The PDK used here is IHP SG13G2 with a modified .lib file: the timing, capacitance and power values were changed, while the .lef, .gds and wire RC files are unchanged. All results below are for the modified .lib, and differ from what the original PDK gives.

--- config.mk ---
export PLATFORM = ihp-sg13g2
export DESIGN_NAME = avr_cpu_writeback_flat
export DESIGN_NICKNAME = d
export VERILOG_FILES = /design/src/rtl/avr_cpu_pkg.sv /design/src/rtl/avr_cpu_writeback_if.sv /design/src/rtl/avr_cpu_wb_bypass.sv /design/src/rtl/avr_cpu_writeback.sv /design/src/flat_wrapper.sv
export SDC_FILE = /design/constraint.sdc
export NUM_CORES = 1
export LEC_CHECK = 0
export ABC_CLOCK_PERIOD_IN_PS = 1200
export BUFFER_PORTS_ARGS = -buffer_cell sg13g2_buf_2
export CAP_MARGIN = 20
export CORE_MARGIN = 20
export CORE_UTILIZATION = 52
export CTS_BUF_LIST = sg13g2_buf_2 sg13g2_buf_4 sg13g2_buf_8
export DETAILED_ROUTE_END_ITERATION = 7
export LIB_FILES = /design/modified/sg13g2_stdcell_typ_1p20V_25C.lib
export PLACE_DENSITY = 0.87
export SLEW_MARGIN = 15
export SYNTH_ARGS = -nofsm -noshare
export SYNTH_HDL_FRONTEND = slang
export SYNTH_SLANG_ARGS = --single-unit
--- constraint.sdc ---
create_clock -name clk -period 1.2 [get_ports clk]
set_input_delay 0.12 -clock clk [delete_from_list [all_inputs] [get_ports clk]]
set_output_delay 0.12 -clock clk [all_outputs]
set_load 0.01 [all_outputs]
--- src/rtl/avr_cpu_pkg.sv ---
// Shared CPU definitions used by the write-back sequencer and its bypass logic.
package avr_cpu_pkg;
    localparam int REG_ADDR_W = 5;
    localparam int REG_DATA_W = 8;

    typedef enum logic [1:0] {
        IDLE = 2'd0,
        LO   = 2'd1,
        HI   = 2'd2
    } wb_state_t;

    localparam logic [REG_ADDR_W-1:0] REG_Z_LO = 5'd30;
endpackage

--- src/rtl/avr_cpu_writeback_if.sv ---
// Result handshake between execute/load units and the write-back sequencer.
interface avr_cpu_writeback_if
    import avr_cpu_pkg::*;
();
    logic                    req_valid;
    logic                    req_ready;
    logic [REG_ADDR_W-1:0]   req_addr;
    logic [2*REG_DATA_W-1:0] req_data;
    logic                    req_word;

    modport master (output req_valid, output req_addr, output req_data, output req_word,
                    input  req_ready);
    modport slave  (input  req_valid, input  req_addr, input  req_data, input  req_word,
                    output req_ready);
endinterface

--- src/rtl/avr_cpu_wb_bypass.sv ---
// Matches a decode read address against in-flight register writes.
// Only compiled when AVR_WB_BYPASS_EN is defined.
`ifdef AVR_WB_BYPASS_EN
module avr_cpu_wb_bypass
    import avr_cpu_pkg::*;
(
    input  wb_state_t             i_state,
    input  logic                  i_cur_word,
    input  logic [REG_ADDR_W-1:0] i_rf_addr,
    input  logic [REG_DATA_W-1:0] i_rf_data,
    input  logic [REG_DATA_W-1:0] i_hi_byte,
    input  logic [REG_ADDR_W-1:0] i_byp_addr,
    output logic                  o_hit,
    output logic [REG_DATA_W-1:0] o_data
);
    logic [REG_ADDR_W-1:0] w_odd_addr;

    assign w_odd_addr = {i_rf_addr[REG_ADDR_W-1:1], 1'b1};

    // The write currently on the port wins over the still-pending high byte.
    always_comb begin
        o_hit  = 1'b0;
        o_data = '0;
        if (i_state != IDLE) begin
            if (i_byp_addr == i_rf_addr) begin
                o_hit  = 1'b1;
                o_data = i_rf_data;
            end else if (i_state == LO && i_cur_word && i_byp_addr == w_odd_addr) begin
                o_hit  = 1'b1;
                o_data = i_hi_byte;
            end
        end
    end
endmodule
`endif

--- src/rtl/avr_cpu_writeback.sv ---
// Write-back sequencer: turns byte/word results into single-byte register file writes.
// Optional read-bypass of in-flight data is enabled by defining AVR_WB_BYPASS_EN.
module avr_cpu_writeback
    import avr_cpu_pkg::*;
(
    input  logic                  clk,
    input  logic                  rst_n,
    avr_cpu_writeback_if.slave    req,
    output logic                  rf_write,
    output logic [REG_ADDR_W-1:0] rf_addr,
    output logic [REG_DATA_W-1:0] rf_data,
    output logic                  busy,
    input  logic [REG_ADDR_W-1:0] byp_addr,
    output logic                  byp_hit,
    output logic [REG_DATA_W-1:0] byp_data
);
    wb_state_t             r_state,     w_state_next;
    logic                  r_cur_word,  w_cur_word_next;
    logic [REG_DATA_W-1:0] r_hi_byte,   w_hi_byte_next;
    logic                  r_rf_write,  w_rf_write_next;
    logic [REG_ADDR_W-1:0] r_rf_addr,   w_rf_addr_next;
    logic [REG_DATA_W-1:0] r_rf_data,   w_rf_data_next;
    logic                  w_ready;
    logic                  w_accept;
    logic [REG_ADDR_W-1:0] w_load_addr;

    // A word's second byte must follow its first, so only a byte in flight can overlap a new request.
    assign w_ready     = (r_state == IDLE) || (r_state == LO && !r_cur_word);
    assign w_accept    = req.req_valid && w_ready;
    assign w_load_addr = req.req_word ? {req.req_addr[REG_ADDR_W-1:1], 1'b0} : req.req_addr;

    always_comb begin
        w_state_next    = r_state;
        w_cur_word_next = r_cur_word;
        w_hi_byte_next  = r_hi_byte;
        w_rf_write_next = 1'b0;
        w_rf_addr_next  = r_rf_addr;
        w_rf_data_next  = r_rf_data;
        case (r_state)
            LO: begin
                if (r_cur_word) begin
                    w_state_next    = HI;
                    w_rf_write_next = 1'b1;
                    w_rf_addr_next  = {r_rf_addr[REG_ADDR_W-1:1], 1'b1};
                    w_rf_data_next  = r_hi_byte;
                end else if (!w_accept) begin
                    w_state_next = IDLE;
                end
            end
            HI:      w_state_next = IDLE;
            default: ;
        endcase
        if (w_accept) begin
            w_state_next    = LO;
            w_cur_word_next = req.req_word;
            w_hi_byte_next  = req.req_data[2*REG_DATA_W-1:REG_DATA_W];
            w_rf_write_next = 1'b1;
            w_rf_addr_next  = w_load_addr;
            w_rf_data_next  = req.req_data[REG_DATA_W-1:0];
        end
    end

    always_ff @(posedge clk or negedge rst_n) begin
        if (!rst_n) begin
            r_state    <= IDLE;
            r_cur_word <= 1'b0;
            r_hi_byte  <= '0;
            r_rf_write <= 1'b0;
            r_rf_addr  <= '0;
            r_rf_data  <= '0;
        end else begin
            r_state    <= w_state_next;
            r_cur_word <= w_cur_word_next;
            r_hi_byte  <= w_hi_byte_next;
            r_rf_write <= w_rf_write_next;
            r_rf_addr  <= w_rf_addr_next;
            r_rf_data  <= w_rf_data_next;
        end
    end

    assign req.req_ready = w_ready;
    assign rf_write      = r_rf_write;
    assign rf_addr       = r_rf_addr;
    assign rf_data       = r_rf_data;
    assign busy          = (r_state != IDLE);

`ifdef AVR_WB_BYPASS_EN
    avr_cpu_wb_bypass u_bypass (
        .i_state    (r_state),
        .i_cur_word (r_cur_word),
        .i_rf_addr  (r_rf_addr),
        .i_rf_data  (r_rf_data),
        .i_hi_byte  (r_hi_byte),
        .i_byp_addr (byp_addr),
        .o_hit      (byp_hit),
        .o_data     (byp_data)
    );
`else
    logic w_unused_byp;
    assign w_unused_byp = ^byp_addr;
    assign byp_hit      = 1'b0;
    assign byp_data     = '0;
`endif
endmodule

--- src/flat_wrapper.sv ---
// flat-port wrapper written by rule: the top's interface ports become plain ports
module avr_cpu_writeback_flat import avr_cpu_pkg::*;
  (clk, rst_n, rf_write, rf_addr, rf_data, busy, byp_addr, byp_hit, byp_data, req_req_valid, req_req_addr, req_req_data, req_req_word, req_req_ready);
  avr_cpu_writeback_if req_i ();
  input  logic clk;
  input  logic rst_n;
  output logic rf_write;
  output logic [REG_ADDR_W-1:0] rf_addr;
  output logic [REG_DATA_W-1:0] rf_data;
  output logic busy;
  input  logic [REG_ADDR_W-1:0] byp_addr;
  output logic byp_hit;
  output logic [REG_DATA_W-1:0] byp_data;
  input wire logic [$bits(req_i.req_valid)-1:0] req_req_valid;
  input wire logic [$bits(req_i.req_addr)-1:0] req_req_addr;
  input wire logic [$bits(req_i.req_data)-1:0] req_req_data;
  input wire logic [$bits(req_i.req_word)-1:0] req_req_word;
  output wire logic [$bits(req_i.req_ready)-1:0] req_req_ready;
  assign req_i.req_valid = req_req_valid;
  assign req_i.req_addr = req_req_addr;
  assign req_i.req_data = req_req_data;
  assign req_i.req_word = req_req_word;
  assign req_req_ready = req_i.req_ready;
  avr_cpu_writeback u_core (.clk(clk), .rst_n(rst_n), .req(req_i), .rf_write(rf_write), .rf_addr(rf_addr), .rf_data(rf_data), .busy(busy), .byp_addr(byp_addr), .byp_hit(byp_hit), .byp_data(byp_data));
endmodule
--- ihp-sg13g2_excerpts/config.mk ---
# From ihp-sg13g2/config.mk (excerpt)
# The design's config.mk overrides what is set with ?=.
export DONT_USE_CELLS += \
sg13g2_lgcp_1 \
sg13g2_sighold \
sg13g2_slgcp_1 \
sg13g2_dfrbp_2
export CORE_MARGIN ?= 17.5
export PLACE_DENSITY ?= 0.65
export MIN_ROUTING_LAYER    ?= Metal2
export MAX_ROUTING_LAYER    ?= Metal5
--- ihp-sg13g2_excerpts/tech.lef ---
# From ihp-sg13g2/lef/sg13g2_tech.lef (excerpt)
LAYER Metal1
  TYPE ROUTING ;
  DIRECTION HORIZONTAL ;
  PITCH 0.42 ;
  WIDTH 0.16 ;
END Metal1
LAYER Metal2
  TYPE ROUTING ;
  DIRECTION VERTICAL ;
  PITCH 0.48 ;
  WIDTH 0.20 ;
END Metal2
LAYER Metal3
  TYPE ROUTING ;
  DIRECTION HORIZONTAL ;
  PITCH 0.42 ;
  WIDTH 0.20 ;
END Metal3
LAYER Metal4
  TYPE ROUTING ;
  DIRECTION VERTICAL ;
  PITCH 0.48 ;
  WIDTH 0.20 ;
END Metal4
LAYER Metal5
  TYPE ROUTING ;
  DIRECTION HORIZONTAL ;
  PITCH 0.42 ;
  WIDTH 0.20 ;
END Metal5
# From ihp-sg13g2/lef/sg13g2_stdcell.lef (excerpt)
SITE CoreSite
  CLASS CORE ;
  SIZE 0.48 BY 3.78 ;
END CoreSite
--- ihp-sg13g2_excerpts/setRC.tcl ---
# From ihp-sg13g2/setRC.tcl (excerpt)
# kohm/um and pF/um, for estimates until the routed wires are extracted.
set_layer_rc -layer Metal2 -resistance 2.53519E-03 -capacitance 1.69121E-04
set_layer_rc -layer Metal3 -resistance 1.54329E-03 -capacitance 1.82832E-04
set_layer_rc -layer Metal4 -resistance 6.31424E-04 -capacitance 1.66454E-04
set_layer_rc -layer Metal5 -resistance 6.84051E-04 -capacitance 8.57431E-05
set_wire_rc -signal -resistance 2.07259E-03 -capacitance 1.73072E-04
set_wire_rc -clock -resistance 2.48603E-03 -capacitance 1.44812E-04
--- ihp-sg13g2_excerpts/modified/cells.lib ---
/* modified .lib: these are not the original PDK's values */
/* An excerpt, not the whole library; the values are the modified ones that the flow read. Cells:
   for some kinds of gate, the type with the most instances after synthesis of the first run. Some
   cells of the worst setup path after synthesis of the first run are included. Some of that path's
   arcs have their delay table, with only the index points near the path's slews and loads. Where
   several tables fit an arc's edges, the slowest sets its delay; tables that set no delay on this
   path are left out. Further tables are examples, with their first few index points only. Other
   cells, attributes and tables are omitted. */
/* /design/modified/sg13g2_stdcell_typ_1p20V_25C.lib (modified) */
library (sg13g2_stdcell_typ_1p20V_25C) {
  delay_model : table_lookup;
  capacitive_load_unit (1,pf);
  leakage_power_unit : "1pW";
  time_unit : "1ns";
  voltage_unit : "1V";
  nom_voltage : 1.2;
  power_lut_template (POWER_7x7ds1) {
    variable_1 : input_transition_time;
    variable_2 : total_output_net_capacitance;
  }
  lu_table_template (TIMING_DELAY_7x7ds1) {
    variable_1 : input_net_transition;
    variable_2 : total_output_net_capacitance;
  }
  power_lut_template (passive_POWER_7x1ds1) {
    variable_1 : input_transition_time;
  }
  cell (sg13g2_a21oi_2) {
    area : 14.5152;
    pin (Y) {
      direction : "output";
      function : "!((A1*A2)+B1)";
      max_capacitance : 0.6;
      timing () {
        related_pin : "A2";
        timing_sense : negative_unate;
        timing_type : combinational;
        cell_rise (TIMING_DELAY_7x7ds1) {
          index_1 ("0.0186, 0.0966, 0.174");
          index_2 ("0.001, 0.0468, 0.078");
          values ( \
            "0.0693537, 0.252583, 0.375432", \
            "0.106826, 0.297644, 0.420666", \
            "0.128568, 0.3355, 0.459779" \
          );
        }
      }
    }
    pin (A1) {
      direction : "input";
      capacitance : 0.00575491;
      rise_capacitance : 0.00570053;
      fall_capacitance : 0.00580928;
    }
    pin (A2) {
      direction : "input";
      capacitance : 0.00601948;
      rise_capacitance : 0.00610965;
      fall_capacitance : 0.00592931;
    }
    pin (B1) {
      direction : "input";
      capacitance : 0.00558371;
      rise_capacitance : 0.00572383;
      fall_capacitance : 0.00544357;
    }
  }
  cell (sg13g2_a221oi_1) {
    area : 14.5152;
    cell_leakage_power : 268.355;
    pin (Y) {
      direction : "output";
      function : "!((A1*A2)+(B1*B2)+C1)";
      max_capacitance : 0.3;
      internal_power () {
        related_pin : "C1";
        rise_power (POWER_7x7ds1) {
          index_1 ("0.0186, 0.0966, 0.174");
          index_2 ("0.001, 0.0234");
          values ( \
            "0.00322496, 0.00349535", \
            "0.00310097, 0.00328855", \
            "0.00321745, 0.00329283" \
          );
        }
      }
    }
    pin (A1) {
      direction : "input";
      capacitance : 0.00293688;
      rise_capacitance : 0.00291184;
      fall_capacitance : 0.00296193;
    }
    pin (A2) {
      direction : "input";
      capacitance : 0.00297245;
      rise_capacitance : 0.00302025;
      fall_capacitance : 0.00292465;
    }
    pin (B1) {
      direction : "input";
      capacitance : 0.00289528;
      rise_capacitance : 0.00288705;
      fall_capacitance : 0.00290352;
    }
    pin (B2) {
      direction : "input";
      capacitance : 0.00299038;
      rise_capacitance : 0.0030544;
      fall_capacitance : 0.00292638;
    }
    pin (C1) {
      direction : "input";
      capacitance : 0.00282734;
      rise_capacitance : 0.00290404;
      fall_capacitance : 0.00275065;
    }
  }
  cell (sg13g2_and2_1) {
    area : 9.072;
    cell_leakage_power : 137.61;
    pin (X) {
      direction : "output";
      function : "(A*B)";
      max_capacitance : 0.3;
      timing () {
        related_pin : "B";
        timing_sense : positive_unate;
        timing_type : combinational;
        cell_rise (TIMING_DELAY_7x7ds1) {
          index_1 ("0.0966, 0.174, 0.3294");
          index_2 ("0.001, 0.0234");
          values ( \
            "0.107889, 0.181699", \
            "0.130232, 0.205311", \
            "0.16246, 0.240215" \
          );
        }
      }
    }
    pin (A) {
      direction : "input";
      capacitance : 0.00254256;
      rise_capacitance : 0.00254437;
      fall_capacitance : 0.00254074;
    }
    pin (B) {
      direction : "input";
      capacitance : 0.00253612;
      rise_capacitance : 0.0025895;
      fall_capacitance : 0.00248274;
    }
  }
  cell (sg13g2_buf_1) {
    area : 7.2576;
    cell_leakage_power : 140.103;
    pin (X) {
      direction : "output";
      function : "A";
      max_capacitance : 0.3;
    }
    pin (A) {
      direction : "input";
      capacitance : 0.00156174;
      rise_capacitance : 0.00158198;
      fall_capacitance : 0.00154149;
    }
  }
  cell (sg13g2_buf_16) {
    area : 45.36;
    pin (X) {
      direction : "output";
      function : "A";
      max_capacitance : 4.8;
      timing () {
        related_pin : "A";
        timing_sense : positive_unate;
        timing_type : combinational;
        cell_rise (TIMING_DELAY_7x7ds1) {
          index_1 ("0.0186, 0.0966, 0.174");
          index_2 ("0.001, 0.3744");
          values ( \
            "0.0705217, 0.163727", \
            "0.117949, 0.212658", \
            "0.148713, 0.245962" \
          );
        }
      }
    }
    pin (A) {
      direction : "input";
      capacitance : 0.0117644;
      rise_capacitance : 0.0119617;
      fall_capacitance : 0.0115672;
    }
  }
  cell (sg13g2_buf_8) {
    area : 23.5872;
    pin (X) {
      direction : "output";
      function : "A";
      max_capacitance : 2.4;
      timing () {
        related_pin : "A";
        timing_sense : positive_unate;
        timing_type : combinational;
        cell_rise (TIMING_DELAY_7x7ds1) {
          index_1 ("0.0186, 0.0966");
          index_2 ("0.001, 0.1872, 0.312");
          values ( \
            "0.0703967, 0.162176, 0.217448", \
            "0.118035, 0.211296, 0.26638" \
          );
        }
      }
    }
    pin (A) {
      direction : "input";
      capacitance : 0.00591039;
      rise_capacitance : 0.00600911;
      fall_capacitance : 0.00581168;
    }
  }
  cell (sg13g2_dfrbpq_1) {
    area : 48.9888;
    cell_leakage_power : 719.828;
    pin (Q) {
      direction : "output";
      function : "IQ";
      max_capacitance : 0.3;
      timing () {
        related_pin : "CLK";
        timing_sense : non_unate;
        timing_type : rising_edge;
        cell_fall (TIMING_DELAY_7x7ds1) {
          index_1 ("0.0186, 0.0966, 0.174");
          index_2 ("0.001, 0.0234, 0.039");
          values ( \
            "0.118799, 0.161021, 0.187673", \
            "0.147758, 0.190077, 0.216834", \
            "0.167226, 0.209522, 0.236251" \
          );
        }
      }
    }
    pin (CLK) {
      direction : "input";
      capacitance : 0.00204956;
      rise_capacitance : 0.00219732;
      fall_capacitance : 0.00187718;
      internal_power () {
        rise_power (passive_POWER_7x1ds1) {
          index_1 ("0.0186, 0.0966, 0.174");
          values ( \
            "0.00773276, 0.00746235, 0.00748083" \
          );
        }
      }
    }
    pin (D) {
      direction : "input";
      capacitance : 0.00105052;
      rise_capacitance : 0.00104305;
      fall_capacitance : 0.00105799;
    }
    pin (RESET_B) {
      direction : "input";
      capacitance : 0.00376413;
      rise_capacitance : 0.00377148;
      fall_capacitance : 0.003758;
    }
    ff (IQ,IQN) {
      clear : "RESET_B'";
      clocked_on : "CLK";
      next_state : "D";
    }
  }
  cell (sg13g2_inv_1) {
    area : 5.4432;
    cell_leakage_power : 78.754;
    pin (Y) {
      direction : "output";
      function : "!(A)";
      max_capacitance : 0.3;
      timing () {
        related_pin : "A";
        timing_sense : negative_unate;
        timing_type : combinational;
        cell_rise (TIMING_DELAY_7x7ds1) {
          index_1 ("0.0186, 0.0966, 0.174");
          index_2 ("0.001, 0.0234");
          values ( \
            "0.0236494, 0.0976314", \
            "0.0458084, 0.146486", \
            "0.0568782, 0.185185" \
          );
        }
      }
    }
    pin (A) {
      direction : "input";
      capacitance : 0.00237998;
      rise_capacitance : 0.00242294;
      fall_capacitance : 0.00233704;
    }
  }
  cell (sg13g2_mux2_1) {
    area : 18.144;
    cell_leakage_power : 263.583;
    pin (X) {
      direction : "output";
      function : "(!S*A0)+(S*A1)";
      max_capacitance : 0.3;
      timing () {
        related_pin : "S";
        timing_sense : negative_unate;
        timing_type : combinational;
        when : "(A0 * !A1)";
        cell_fall (TIMING_DELAY_7x7ds1) {
          index_1 ("0.0186, 0.0966");
          index_2 ("0.001, 0.0234, 0.039");
          values ( \
            "0.106727, 0.157607, 0.185424", \
            "0.132434, 0.183258, 0.211169" \
          );
        }
      }
      internal_power () {
        related_pin : "S";
        rise_power (POWER_7x7ds1) {
          index_1 ("0.0186, 0.0966");
          index_2 ("0.001, 0.0234");
          values ( \
            "0.0084414, 0.00879535", \
            "0.00835645, 0.00869246" \
          );
        }
      }
    }
    pin (A0) {
      direction : "input";
      capacitance : 0.00244688;
      rise_capacitance : 0.00248425;
      fall_capacitance : 0.00240951;
    }
    pin (A1) {
      direction : "input";
      capacitance : 0.00253846;
      rise_capacitance : 0.00257567;
      fall_capacitance : 0.00250124;
    }
    pin (S) {
      direction : "input";
      capacitance : 0.00444427;
      rise_capacitance : 0.004485;
      fall_capacitance : 0.00440355;
    }
  }
  cell (sg13g2_nand3b_1) {
    area : 12.7008;
    cell_leakage_power : 149.322;
    pin (Y) {
      direction : "output";
      function : "!(!A_N*B*C)";
      max_capacitance : 0.3;
      timing () {
        related_pin : "A_N";
        timing_sense : positive_unate;
        timing_type : combinational;
        cell_rise (TIMING_DELAY_7x7ds1) {
          index_1 ("0.0186, 0.0966, 0.174");
          index_2 ("0.001, 0.0234");
          values ( \
            "0.0472208, 0.10277", \
            "0.0759784, 0.132072", \
            "0.0942414, 0.150715" \
          );
        }
      }
    }
    pin (A_N) {
      direction : "input";
      capacitance : 0.00168915;
      rise_capacitance : 0.00171192;
      fall_capacitance : 0.00166637;
    }
    pin (B) {
      direction : "input";
      capacitance : 0.00225955;
      rise_capacitance : 0.00233988;
      fall_capacitance : 0.00217921;
    }
    pin (C) {
      direction : "input";
      capacitance : 0.00227228;
      rise_capacitance : 0.00236447;
      fall_capacitance : 0.00218008;
    }
  }
  cell (sg13g2_nor2_1) {
    area : 7.2576;
    cell_leakage_power : 69.6557;
    pin (Y) {
      direction : "output";
      function : "!(A+B)";
      max_capacitance : 0.3;
      timing () {
        related_pin : "A";
        timing_sense : negative_unate;
        timing_type : combinational;
        cell_rise (TIMING_DELAY_7x7ds1) {
          index_1 ("0.0186, 0.0966");
          index_2 ("0.001, 0.0234, 0.039");
          values ( \
            "0.0406895, 0.167729, 0.254815", \
            "0.0636423, 0.197919, 0.285297" \
          );
        }
      }
    }
    pin (A) {
      direction : "input";
      capacitance : 0.00261498;
      rise_capacitance : 0.00259047;
      fall_capacitance : 0.00263949;
    }
    pin (B) {
      direction : "input";
      capacitance : 0.00251039;
      rise_capacitance : 0.00257378;
      fall_capacitance : 0.00244699;
    }
  }
  cell (sg13g2_o21ai_1) {
    area : 9.072;
    cell_leakage_power : 203.89;
    pin (Y) {
      direction : "output";
      function : "!((A1+A2)*B1)";
      max_capacitance : 0.3;
      timing () {
        related_pin : "A1";
        timing_sense : negative_unate;
        timing_type : combinational;
        cell_rise (TIMING_DELAY_7x7ds1) {
          index_1 ("0.0186, 0.0966");
          index_2 ("0.001, 0.0234, 0.039");
          values ( \
            "0.0929097, 0.310842, 0.460068", \
            "0.132534, 0.355884, 0.505504" \
          );
        }
      }
    }
    pin (A1) {
      direction : "input";
      capacitance : 0.00313554;
      rise_capacitance : 0.00322169;
      fall_capacitance : 0.0030494;
    }
    pin (A2) {
      direction : "input";
      capacitance : 0.00310676;
      rise_capacitance : 0.00328061;
      fall_capacitance : 0.0029329;
    }
    pin (B1) {
      direction : "input";
      capacitance : 0.00298496;
      rise_capacitance : 0.00306865;
      fall_capacitance : 0.00290127;
    }
  }
  cell (sg13g2_or2_1) {
    area : 9.072;
    cell_leakage_power : 194.173;
    pin (X) {
      direction : "output";
      function : "(A+B)";
      max_capacitance : 0.3;
      timing () {
        related_pin : "A";
        timing_sense : positive_unate;
        timing_type : combinational;
        cell_rise (TIMING_DELAY_7x7ds1) {
          index_1 ("0.0186, 0.0966, 0.174");
          index_2 ("0.001, 0.0234");
          values ( \
            "0.055803, 0.121118", \
            "0.0925951, 0.158428", \
            "0.116322, 0.183015" \
          );
        }
      }
    }
    pin (A) {
      direction : "input";
      capacitance : 0.00180219;
      rise_capacitance : 0.00179529;
      fall_capacitance : 0.00180908;
    }
    pin (B) {
      direction : "input";
      capacitance : 0.0016769;
      rise_capacitance : 0.00171474;
      fall_capacitance : 0.00163905;
    }
  }
  cell (sg13g2_tielo) {
    area : 7.2576;
    cell_leakage_power : 46.2784;
    pin (L_LO) {
      direction : "output";
      function : "0";
    }
  }
}
The following results are with the modified .lib, not the original.
# Word-level counts from Yosys, hierarchy flattened
# Cells that the tools add are included.
[op_classes]
n_reduce_logical = 10
eq_ne = 2
muxes = 13
[op_table]
columns = ["operator", "count"]
rows = [
  ["$mux W8", 3],
  ["$mux W5", 2],
  ["$reduce_bool A2 Y1", 3],
  ["$mux W1", 5],
  ["$mux W2", 2],
  ["$pmux W2 S2", 1],
  ["$reduce_bool A3 Y1", 1],
  ["$eq A2 B1 Y1 const B", 1],
  ["$eq A2 B2 Y1 const B", 1],
  ["$logic_and A1 B1 Y1", 2],
  ["$logic_not A2 Y1", 1],
  ["$reduce_and A2 Y1", 1],
  ["$logic_not A1 Y1", 1],
  ["$logic_or A1 B1 Y1", 1],
]
[word_totals]
word_cells = 32
output_inout_bits = 25
ff_bits = 25

# Logic depth before layout (Yosys ltp)
# Gate-level depths: netlist of the first run.
[logic_depth]
word_depth = 6
depth_mapped = 5

# Worst setup path after synthesis of the first run
# OpenSTA, ideal clock, no wires.
[synth_timing]
path_kind = "flip-flop to flip-flop"
start = "reg u_core.r_cur_word"
end = "reg u_core.r_hi_byte[0]"
stages_incl_launch_ff = 6
synth_period_minus_slack_ns = 0.810
t_required_ns = 1.109
setup_ns = 0.091
path_slack_ns = 0.390
path_buffers = 2
t_arrival_ns = 0.719
cell_sequence = "dfrbpq_1 -> a21oi_2 -> and2_1 -> buf_8 -> buf_16 -> mux2_1"
[synth_via]
elab_chain_cells = 4
[synth_lines]
columns = ["element", "line_no", "source"]
rows = [
  ["from (decl)", "avr_cpu_writeback.sv:18", "logic r_cur_word, w_cur_word_next;"],
  ["from (signal assigned)", "avr_cpu_writeback.sv:73", "r_cur_word <= w_cur_word_next;"],
  ["$logic_not A1 Y1", "avr_cpu_writeback.sv:28", "assign w_ready = (r_state == IDLE) || (r_state == LO && !r_cur_word);"],
  ["$logic_and A1 B1 Y1", "avr_cpu_writeback.sv:28", ""],
  ["$logic_or A1 B1 Y1", "avr_cpu_writeback.sv:28", ""],
  ["net req_req_ready", "flat_wrapper.sv:18", "output wire logic [$bits(req_i.req_ready)-1:0] req_req_ready;"],
  ["$logic_and A1 B1 Y1", "avr_cpu_writeback.sv:29", "assign w_accept = req.req_valid && w_ready;"],
  ["to (signal assigned)", "avr_cpu_writeback.sv:74", "r_hi_byte <= w_hi_byte_next;"],
  ["to (decl)", "avr_cpu_writeback.sv:19", "logic [REG_DATA_W-1:0] r_hi_byte, w_hi_byte_next;"],
]
# The timed path passes the listed nets, and every way through them passes these cells.
# A chain may end at the register's enable or synchronous reset.

# Worst setup path in the final report of the first run
[layout_timing]
start = "reg u_core.r_cur_word"
end = "reg u_core.r_hi_byte[0]"
[layout_via]
elab_chain_cells = 4
[layout_lines]
columns = ["element", "line_no"]
rows = [
  ["$logic_not A1 Y1", "avr_cpu_writeback.sv:28"],
  ["$logic_and A1 B1 Y1", "avr_cpu_writeback.sv:28"],
  ["$logic_or A1 B1 Y1", "avr_cpu_writeback.sv:28"],
  ["$logic_and A1 B1 Y1", "avr_cpu_writeback.sv:29"],
]
# No other way between the ends.

# Use of the excerpt's cells after synthesis of the first run
[synth_cells_by_type]
columns = ["lib_cell", "count", "total_area_um2"]
rows = [
  ["dfrbpq_1", 25, 1224.7],
  ["inv_1", 19, 103.4],
  ["mux2_1", 13, 235.9],
  ["buf_1", 10, 72.6],
  ["a221oi_1", 8, 116.1],
  ["nor2_1", 8, 58.1],
  ["or2_1", 2, 18.1],
  ["buf_16", 1, 45.4],
  ["buf_8", 1, 23.6],
  ["a21oi_2", 1, 14.5],
  ["nand3b_1", 1, 12.7],
  ["and2_1", 1, 9.1],
  ["o21ai_1", 1, 9.1],
  ["tielo", 1, 7.3],
  ["other types (6)", 6, 63.5],
  ["total", 98, 2013.9],
]

# Slew, load and delay along the worst setup path after synthesis of the first run
# OpenSTA, ideal clock, no wires.
[synth_launch]
path_kind = "flip-flop to flip-flop"
launch_clock_arrival_ns = 0.0000
[synth_arcs]
columns = ["lib_cell", "pins", "edges", "input_slew_ns", "load_pF", "arc_delay_ns"]
rows = [
  ["dfrbpq_1", "CLK -> Q", "rise -> fall", 0.0000, 0.0165, 0.1411],
  ["a21oi_2", "A2 -> Y", "fall -> rise", 0.0454, 0.0149, 0.1388],
  ["and2_1", "B -> X", "rise -> rise", 0.1231, 0.0060, 0.1321],
  ["buf_8", "A -> X", "rise -> rise", 0.0426, 0.0351, 0.1020],
  ["buf_16", "A -> X", "rise -> rise", 0.0401, 0.0417, 0.0938],
  ["mux2_1", "S -> X", "rise -> fall", 0.0318, 0.0011, 0.1112],
]
[synth_capture]
t_arrival_ns = 0.7190
t_required_ns = 1.1086
path_slack_ns = 0.3895

The following results are with the modified .lib, not the original.
==> results.toml, run 1 <==
[worst_setup_path]
critical_path_cell_count = 4
timing.reg2reg.setup_slack_ns = 0.22
timing.critical_path.cells = "a21oi_2 -> and2_1 -> buf_1 -> mux2_1"
crit-reg2reg-capture = "u_core.r_hi_byte[0]"
reg2regPathDepth = 4
worstPathBufferInverterCount = 1
worstPathMaxFanout = 8
worstReg2RegStart = "u_core.r_cur_word"
cp_data_required_time_ns = 1.35
timing.critical_path.slowest_cell_delay_ns = 0.26
crit_end_element = "flip-flop"
cpMaxStageDelayCell = "sg13g2_buf_1"
timing_worst_setup_path_type = "flip-flop to flip-flop"
worst-endpoint-arrival_ns = 1.13
worst_setup_sp = "u_core.r_cur_word"
critPathTopFamily = "buffers and inverters"
critPathLaunchType = "flip-flop"

[route]
antenna_violating_nets_post_route = 0
via_count = 756
routed_wl_mm = 3.72
drt_pass1_iterations = 4
viasPerCell = 5.14
drc = 0
wl_per_cell_um = 25.3
drt_iter0_markers = 43

[clocking]
cts_resized = 0
cts_max_level = 2
clock_tree_from_tritoncts = "done"
cts.hold.buffers_added = 0
cts_made_buffers = 5
cts_sinks = 25
worstSkewPairLatency_ns = 0.24
path_clk_slew_ns = 0.08
clockRootBuffer = "sg13g2_buf_2"
cts.path.max_buffers = 2
post_cts.repair.setup_buffers = 0

[min_path]
min-delay-start = "req_req_addr[2]"
min_delay_worst_endpoint = "u_core.rf_addr[2]"
min_path_cells = 2
min-delay-path-class = "input port to flip-flop"

[global_routing]
first_pass_grt_wire_length_mm = 5.32
groute.usage.overall = 0.0503
grt_pass1_vias = 797
grt_start_max_net_pins = 9
antenna_violations_before_repair = 0
total_global_routing_overflow = 0

[die]
die_area_mm2 = 0.0105
chip_width_um = 102
std_cell_rows = 15
core_footprint_mm2 = 0.00351
tapcell.inserted = 0
pin_count = 55
start_util = 0.574
die_height_um = 102

[finish]
filler_cell_count = 168
design.final.nets = 176
instances_no_fill = 147
area_growth_syn_to_layout_pct = 18.4
proportion_of_layout_cells_with_a_drive_suffix_above_1 = 0.313
antennaDiodeCount = 0

[place]
number_of_placed_instances_taps_included = 139
pre_cts_slack_ns = 0.242
io_port_bufs = 40
hpwl_after_detailed_placement_mm = 3.21
gp_routability_congestion = 0.499

[sta]
tightestPinTransition_ns = 0.245
timing.final.hold_violations = 0
timing.final.crit_period_ns = 0.976
slew_viol_final = 0
skew_ns = 0.0112
fmax_mhz = 1020
post-route-worst-setup-slack_ns = 0.224
finalSetupTns_ns = 0
grt_setup_unrepaired = "no"
pins_over_their_fanout_limit = 0
min_period_over_period = 0.813
setup_viol = 0
max_slew_margin_vs_limit = 0.902

[logic_synthesis]
synth.distinct_cells = 20
postSynthCellCount = 98
ys_seq_elements = 25
yosysWarningCount = 1
synth_area_per_cell_um2 = 20.6
ys_seq_area_frac = 0.608
syn-cell-area_mm2 = 0.00201

[power]
power_per_cell_area_mw_per_mm2 = 929
max-vdd-ir-drop_v = 0.00524
power.leakage_uw = 0.0834

[job]
drv.max_cap_violation_count = 0

[run_status]
run_status = "complete, no violations"
sequential cells by signal, summed over array words and instances, names as in the netlist:
name	count
u_core.rf_addr	5
u_core.r_state	2
u_core.rf_data	8
u_core.rf_write	1
u_core.r_cur_word	1
u_core.r_hi_byte	8
power breakdown:
group          switching (uW)  internal (uW)
Clock                     131           63.7
Combinational             347            360
Sequential                143           1170
Total                     621           1600
final cells by class:
cell class | instances | area (um2) | share of cell area
clock buffer | 5 | 45.4 | 0.0190
sequential | 25 | 1220 | 0.514
clock inverter | 3 | 16.3 | 0.00685
inverter | 19 | 103 | 0.0434
tie | 9 | 65.3 | 0.0274
multi-input combinational | 40 | 523 | 0.219
timing repair buffer | 46 | 406 | 0.170
metrics by stage:
step	hold slack [ns]	util	total power (uW)	cell area, um2
finish	0.0431	0.679	2220	2380
global route	0.00111	0.679	2360	2380
CTS	0.0327	0.679	2240	2380
detailed placement	0.232	0.661	2060	2320
global placement	0.230	0.661	2000	2320
floorplan	0.195	-	1810	2070
logic make-up (layout without fill, tap and decap cells):
group                  Yosys count  count (layout)  share of synthesized area
AOI/OAI and AO/OA               13              13                     0.0856
buffers and inverters           32              73                      0.129
DFF                             25              25                      0.608
muxes                           13              13                      0.117
other                            1               9                    0.00360
and+or+nand+nor                 14              14                     0.0568
worst max-delay path by stage:
stage	to	slack [ns]
floorplan	u_core.r_hi_byte[0]	0.39
detailed placement	u_core.rf_data[0]	0.24
CTS	u_core.r_hi_byte[0]	0.22
global route	u_core.rf_data[4]	0.11
global placement	u_core.r_hi_byte[0]	0.29
finish	u_core.r_hi_byte[0]	0.22
worst reg2reg max path, delay by kind of cell (launching register included):
kind                   cells  stage delay [ns]
DFF                        1             0.18
AOI/OAI and AO/OA          1             0.13
and+or+nand+nor            1             0.15
muxes                      1             0.16
buffers and inverters      1             0.26
per-layer routing:
layer,track usage,wire length [um],share of wire,vias up
Metal2,0.135,2010,0.54,320
Metal5,0,0,0,-
Metal1,-,-,-,419
Metal3,0.0742,1560,0.42,17
Metal4,0,147,0.040,0
placed cells by master (no fill, tap or decap):
master           count
sg13g2_nand3b_1      1
sg13g2_or2_1         2
sg13g2_dfrbpq_1     25
sg13g2_a221oi_1      8
sg13g2_a21o_1        1
sg13g2_o21ai_1       1
sg13g2_inv_1        22
sg13g2_buf_2        45
sg13g2_a21oi_2       1
sg13g2_nand2_1       1
sg13g2_tielo         9
sg13g2_and2_1        1
sg13g2_a22oi_1       1
sg13g2_nand2b_1      1
sg13g2_mux2_1       13
sg13g2_a21oi_1       1
sg13g2_buf_1         6
sg13g2_nor2_1        8
cells in the mapped netlist:
| cell | n | area, um2 |
|---|---|---|
| sg13g2_dfrbpq_1 | 25 | 1220 |
| sg13g2_inv_1 | 19 | 103 |
| sg13g2_mux2_1 | 13 | 236 |
| sg13g2_buf_1 | 10 | 72.6 |
| sg13g2_a221oi_1 | 8 | 116 |
| sg13g2_nor2_1 | 8 | 58.1 |
| sg13g2_or2_1 | 2 | 18.1 |
| sg13g2_a21o_1 | 1 | 12.7 |
| sg13g2_a21oi_1 | 1 | 9.07 |
| sg13g2_a21oi_2 | 1 | 14.5 |
| sg13g2_a22oi_1 | 1 | 10.8 |
| sg13g2_and2_1 | 1 | 9.07 |
| sg13g2_buf_16 | 1 | 45.4 |
| sg13g2_buf_4 | 1 | 14.5 |
| sg13g2_buf_8 | 1 | 23.6 |
| sg13g2_nand2_1 | 1 | 7.26 |
| sg13g2_nand2b_1 | 1 | 9.07 |
| sg13g2_nand3b_1 | 1 | 12.7 |
| sg13g2_o21ai_1 | 1 | 9.07 |
| sg13g2_tielo | 1 | 7.26 |
Note: power is estimated with default switching activity, not from simulation.
==> inputs of run 2 (changes only) <==
--- a/config.mk
+++ b/config.mk
@@ -5,15 +5,15 @@
 export SDC_FILE = /design/constraint.sdc
 export NUM_CORES = 1
 export LEC_CHECK = 0
-export ABC_CLOCK_PERIOD_IN_PS = 1200
+export ABC_CLOCK_PERIOD_IN_PS = 890
 export BUFFER_PORTS_ARGS = -buffer_cell sg13g2_buf_2
 export CAP_MARGIN = 20
 export CORE_MARGIN = 20
-export CORE_UTILIZATION = 52
+export CORE_UTILIZATION = 44
 export CTS_BUF_LIST = sg13g2_buf_2 sg13g2_buf_4 sg13g2_buf_8
 export DETAILED_ROUTE_END_ITERATION = 7
 export LIB_FILES = /design/modified/sg13g2_stdcell_typ_1p20V_25C.lib
-export PLACE_DENSITY = 0.87
+export PLACE_DENSITY = 0.79
 export SLEW_MARGIN = 15
 export SYNTH_ARGS = -nofsm -noshare
 export SYNTH_HDL_FRONTEND = slang
==> constraint.sdc (replaced) <==
create_clock -name clk -period 0.89 [get_ports clk]
set_input_delay 0.089 -clock clk [delete_from_list [all_inputs] [get_ports clk]]
set_output_delay 0.089 -clock clk [all_outputs]
set_load 0.01 [all_outputs]
The following results are with the modified .lib, not the original.
==> run 2 against run 1 <==
Net effect:
- routed wire length rose by 15%
- clock power rose by 44%
- core utilization is 4.5 points lower
- sequential cell count is the same
- critical path depth is 1 higher
- worst hold slack improved by 0.0066 ns
- critical endpoint is now u_core.rf_addr[4]
- largest cell class unchanged
==> results.toml, run 2 (synthesis results as in run 1) <==
[finish]
antennaDiodeCount = 0
commonest_non_fill_non_tap_cell_in_the_layout = "sg13g2_buf_2"
final_cell_mix = "47 x sg13g2_buf_2, 22 x sg13g2_inv_1, 22 x sg13g2_dfrbpq_1"
proportion_of_layout_cells_with_a_drive_suffix_above_1 = 0.318
design.final.nets = 202
filler_cell_count = 201
finalCoreUtilization = 0.634
sequential_cell_area_mm2 = 0.00123
combined_area_of_the_multi_input_logic_cells_um2 = 530
area_growth_syn_to_layout_pct = 36.0

[worst_setup_path]
timing.critical_path.cells = "a21oi_2 -> buf_2 -> buf_1 -> nand2_1 -> mux2_1"
worst-endpoint-arrival_ns = 1.00
cp_data_required_time_ns = 1.05
timing_worst_setup_path_type = "flip-flop to flip-flop"
worstReg2RegStart = "u_core.r_cur_word"
critPathTopFamily = "buffers and inverters"
crit_end_element = "flip-flop"
worstPathBufferInverterCount = 2
worstPathMaxFanout = 5
cpMaxStageDelayCell = "sg13g2_dfrbpq_2"
timing.reg2reg.setup_slack_ns = 0.04
timing.critical_path.slowest_cell_delay_ns = 0.17
cp-endpoint = "u_core.rf_addr[4]"
critical_path_cell_count = 5
reg2regPathDepth = 5
critPathLaunchType = "flip-flop"
crit-reg2reg-capture = "u_core.rf_addr[4]"
worst_setup_sp = "u_core.r_cur_word"

[sta]
pins_over_their_fanout_limit = 0
setup_viol = 0
timing.final.crit_period_ns = 0.846
tightestPinTransition_ns = 0.202
fmax_mhz = 1180
post-route-worst-setup-slack_ns = 0.0441
min_period_over_period = 0.950
finalSetupTns_ns = 0
slew_viol_final = 0
max_slew_margin_vs_limit = 0.920
grt_setup_unrepaired = "yes"
timing.final.hold_violations = 0
fin_worst_hold_slack_ns = 0.0498
skew_ns = 0.0187

[route]
antenna_violating_nets_post_route = 0
routed_wl_mm = 4.26
drt_iter0_markers = 53
viasPerCell = 4.87
drt_pass1_iterations = 4
drc = 0
via_count = 843
wl_per_cell_um = 24.6

[die]
start_util = 0.466
pin_count = 55
core_footprint_mm2 = 0.00432
std_cell_rows = 17
tapcell.inserted = 0
die_height_um = 108
chip_width_um = 108
die_area_mm2 = 0.0116

[global_routing]
first_pass_grt_wire_length_mm = 5.60
grt_use_metal4 = 0
grt_start_max_net_pins = 9
groute.usage.overall = 0.0483
grt_use_metal2 = 0.138
total_global_routing_overflow = 0
grt_most_used_layer = "Metal2"
grt_pass1_vias = 832
globalRoutemetal3Util = 0.0651
antenna_violations_before_repair = 0

[clocking]
clock_tree_from_tritoncts = "done"
path_clk_slew_ns = 0.09
cts_max_level = 2
clockRootBuffer = "sg13g2_buf_2"
cts_made_buffers = 5
cts.path.max_buffers = 2
worstSkewPairLatency_ns = 0.25
cts_sinks = 25

[place]
io_port_bufs = 40
hpwl_after_detailed_placement_mm = 3.09
pre_cts_slack_ns = -0.0132
gp_routability_congestion = 0.512

[power]
share_comb_of_total_power = 0.360
max-vdd-ir-drop_v = 0.00760
pwr-share-clk = 0.088
power.leakage_uw = 0.116
power_per_cell_area_mw_per_mm2 = 1170
seqPwrFrac = 0.552
power_report.internal_total_uw = 2270
swShare = 0.290
power_switching_uw = 928

[run_status]
run_status = "complete, no violations"

[job]
drv.max_cap_violation_count = 0

[min_path]
min-delay-path-class = "input port to async pin"
==> run 2: area by class of cell <==
type	count	share of cell area
clock buffers	5	0.0166
inverters	19	0.0377
repair buffers	72	0.274
tie cells	9	0.0238
clock inverters	3	0.00596
flip-flops and latches	25	0.449
multi-input cells	40	0.193
==> run 2: power by group through the flow <==
| stage | clock network, uW | logic (uW) | registers, uW |
|---|---|---|---|
| after detailed placement | 0 | 987 | 1790 |
| after CTS | 284 | 1000 | 1770 |
| after floorplan | 0 | 629 | 1810 |
| after global placement | 0 | 952 | 1770 |
| after global routing | 328 | 1270 | 1810 |
| final | 281 | 1150 | 1770 |
==> run 2: worst min-delay path by stage <==
stage | depth (start not counted) | slack, ns | start | end
after floorplan | 0 | 0.16 | rst_n | u_core.r_cur_word
after global placement | 1 | 0.23 | u_core.rf_addr[2] | u_core.rf_addr[2]
after detailed placement | 1 | 0.23 | u_core.rf_addr[3] | u_core.rf_addr[3]
after CTS | 2 | 0.006 | req_req_addr[2] | u_core.rf_addr[2]
after global routing | 1 | 0.02 | rst_n | u_core.r_cur_word
final | 1 | 0.05 | rst_n | u_core.r_cur_word
==> run 2: repair_timing <==
| action | CTS | global route |
|---|---|---|
| resized for setup | 2 | 7 |
| hold endpoints to repair | 0 | 14 |
| pin swaps | 2 | 2 |
| endpoints found under the setup margin | 6 | 15 |
| setup buffers | 0 | 9 |
| gates cloned | 0 | 0 |
| hold buffers | 0 | 14 |
==> run 2: per-stage QoR <==
| step | cells | total power (uW) | cell area [um2] |
|---|---|---|---|
| 5_1_grt | 173 | 3410 | 2740 |
| 4_1_cts | 150 | 3050 | 2420 |
| 2_1_floorplan | 106 | 2440 | 2070 |
| 6_report | 173 | 3200 | 2740 |
| 3_5_place_dp | 142 | 2780 | 2350 |
| 3_3_place_gp | 142 | 2720 | 2350 |
==> run 2: layer usage <==
| layer | vias up | routed length [um] |
|---|---|---|
| Metal1 | 470 | - |
| Metal2 | 354 | 2580 |
| Metal3 | 19 | 1580 |
| Metal4 | 0 | 100 |
| Metal5 | - | 0 |
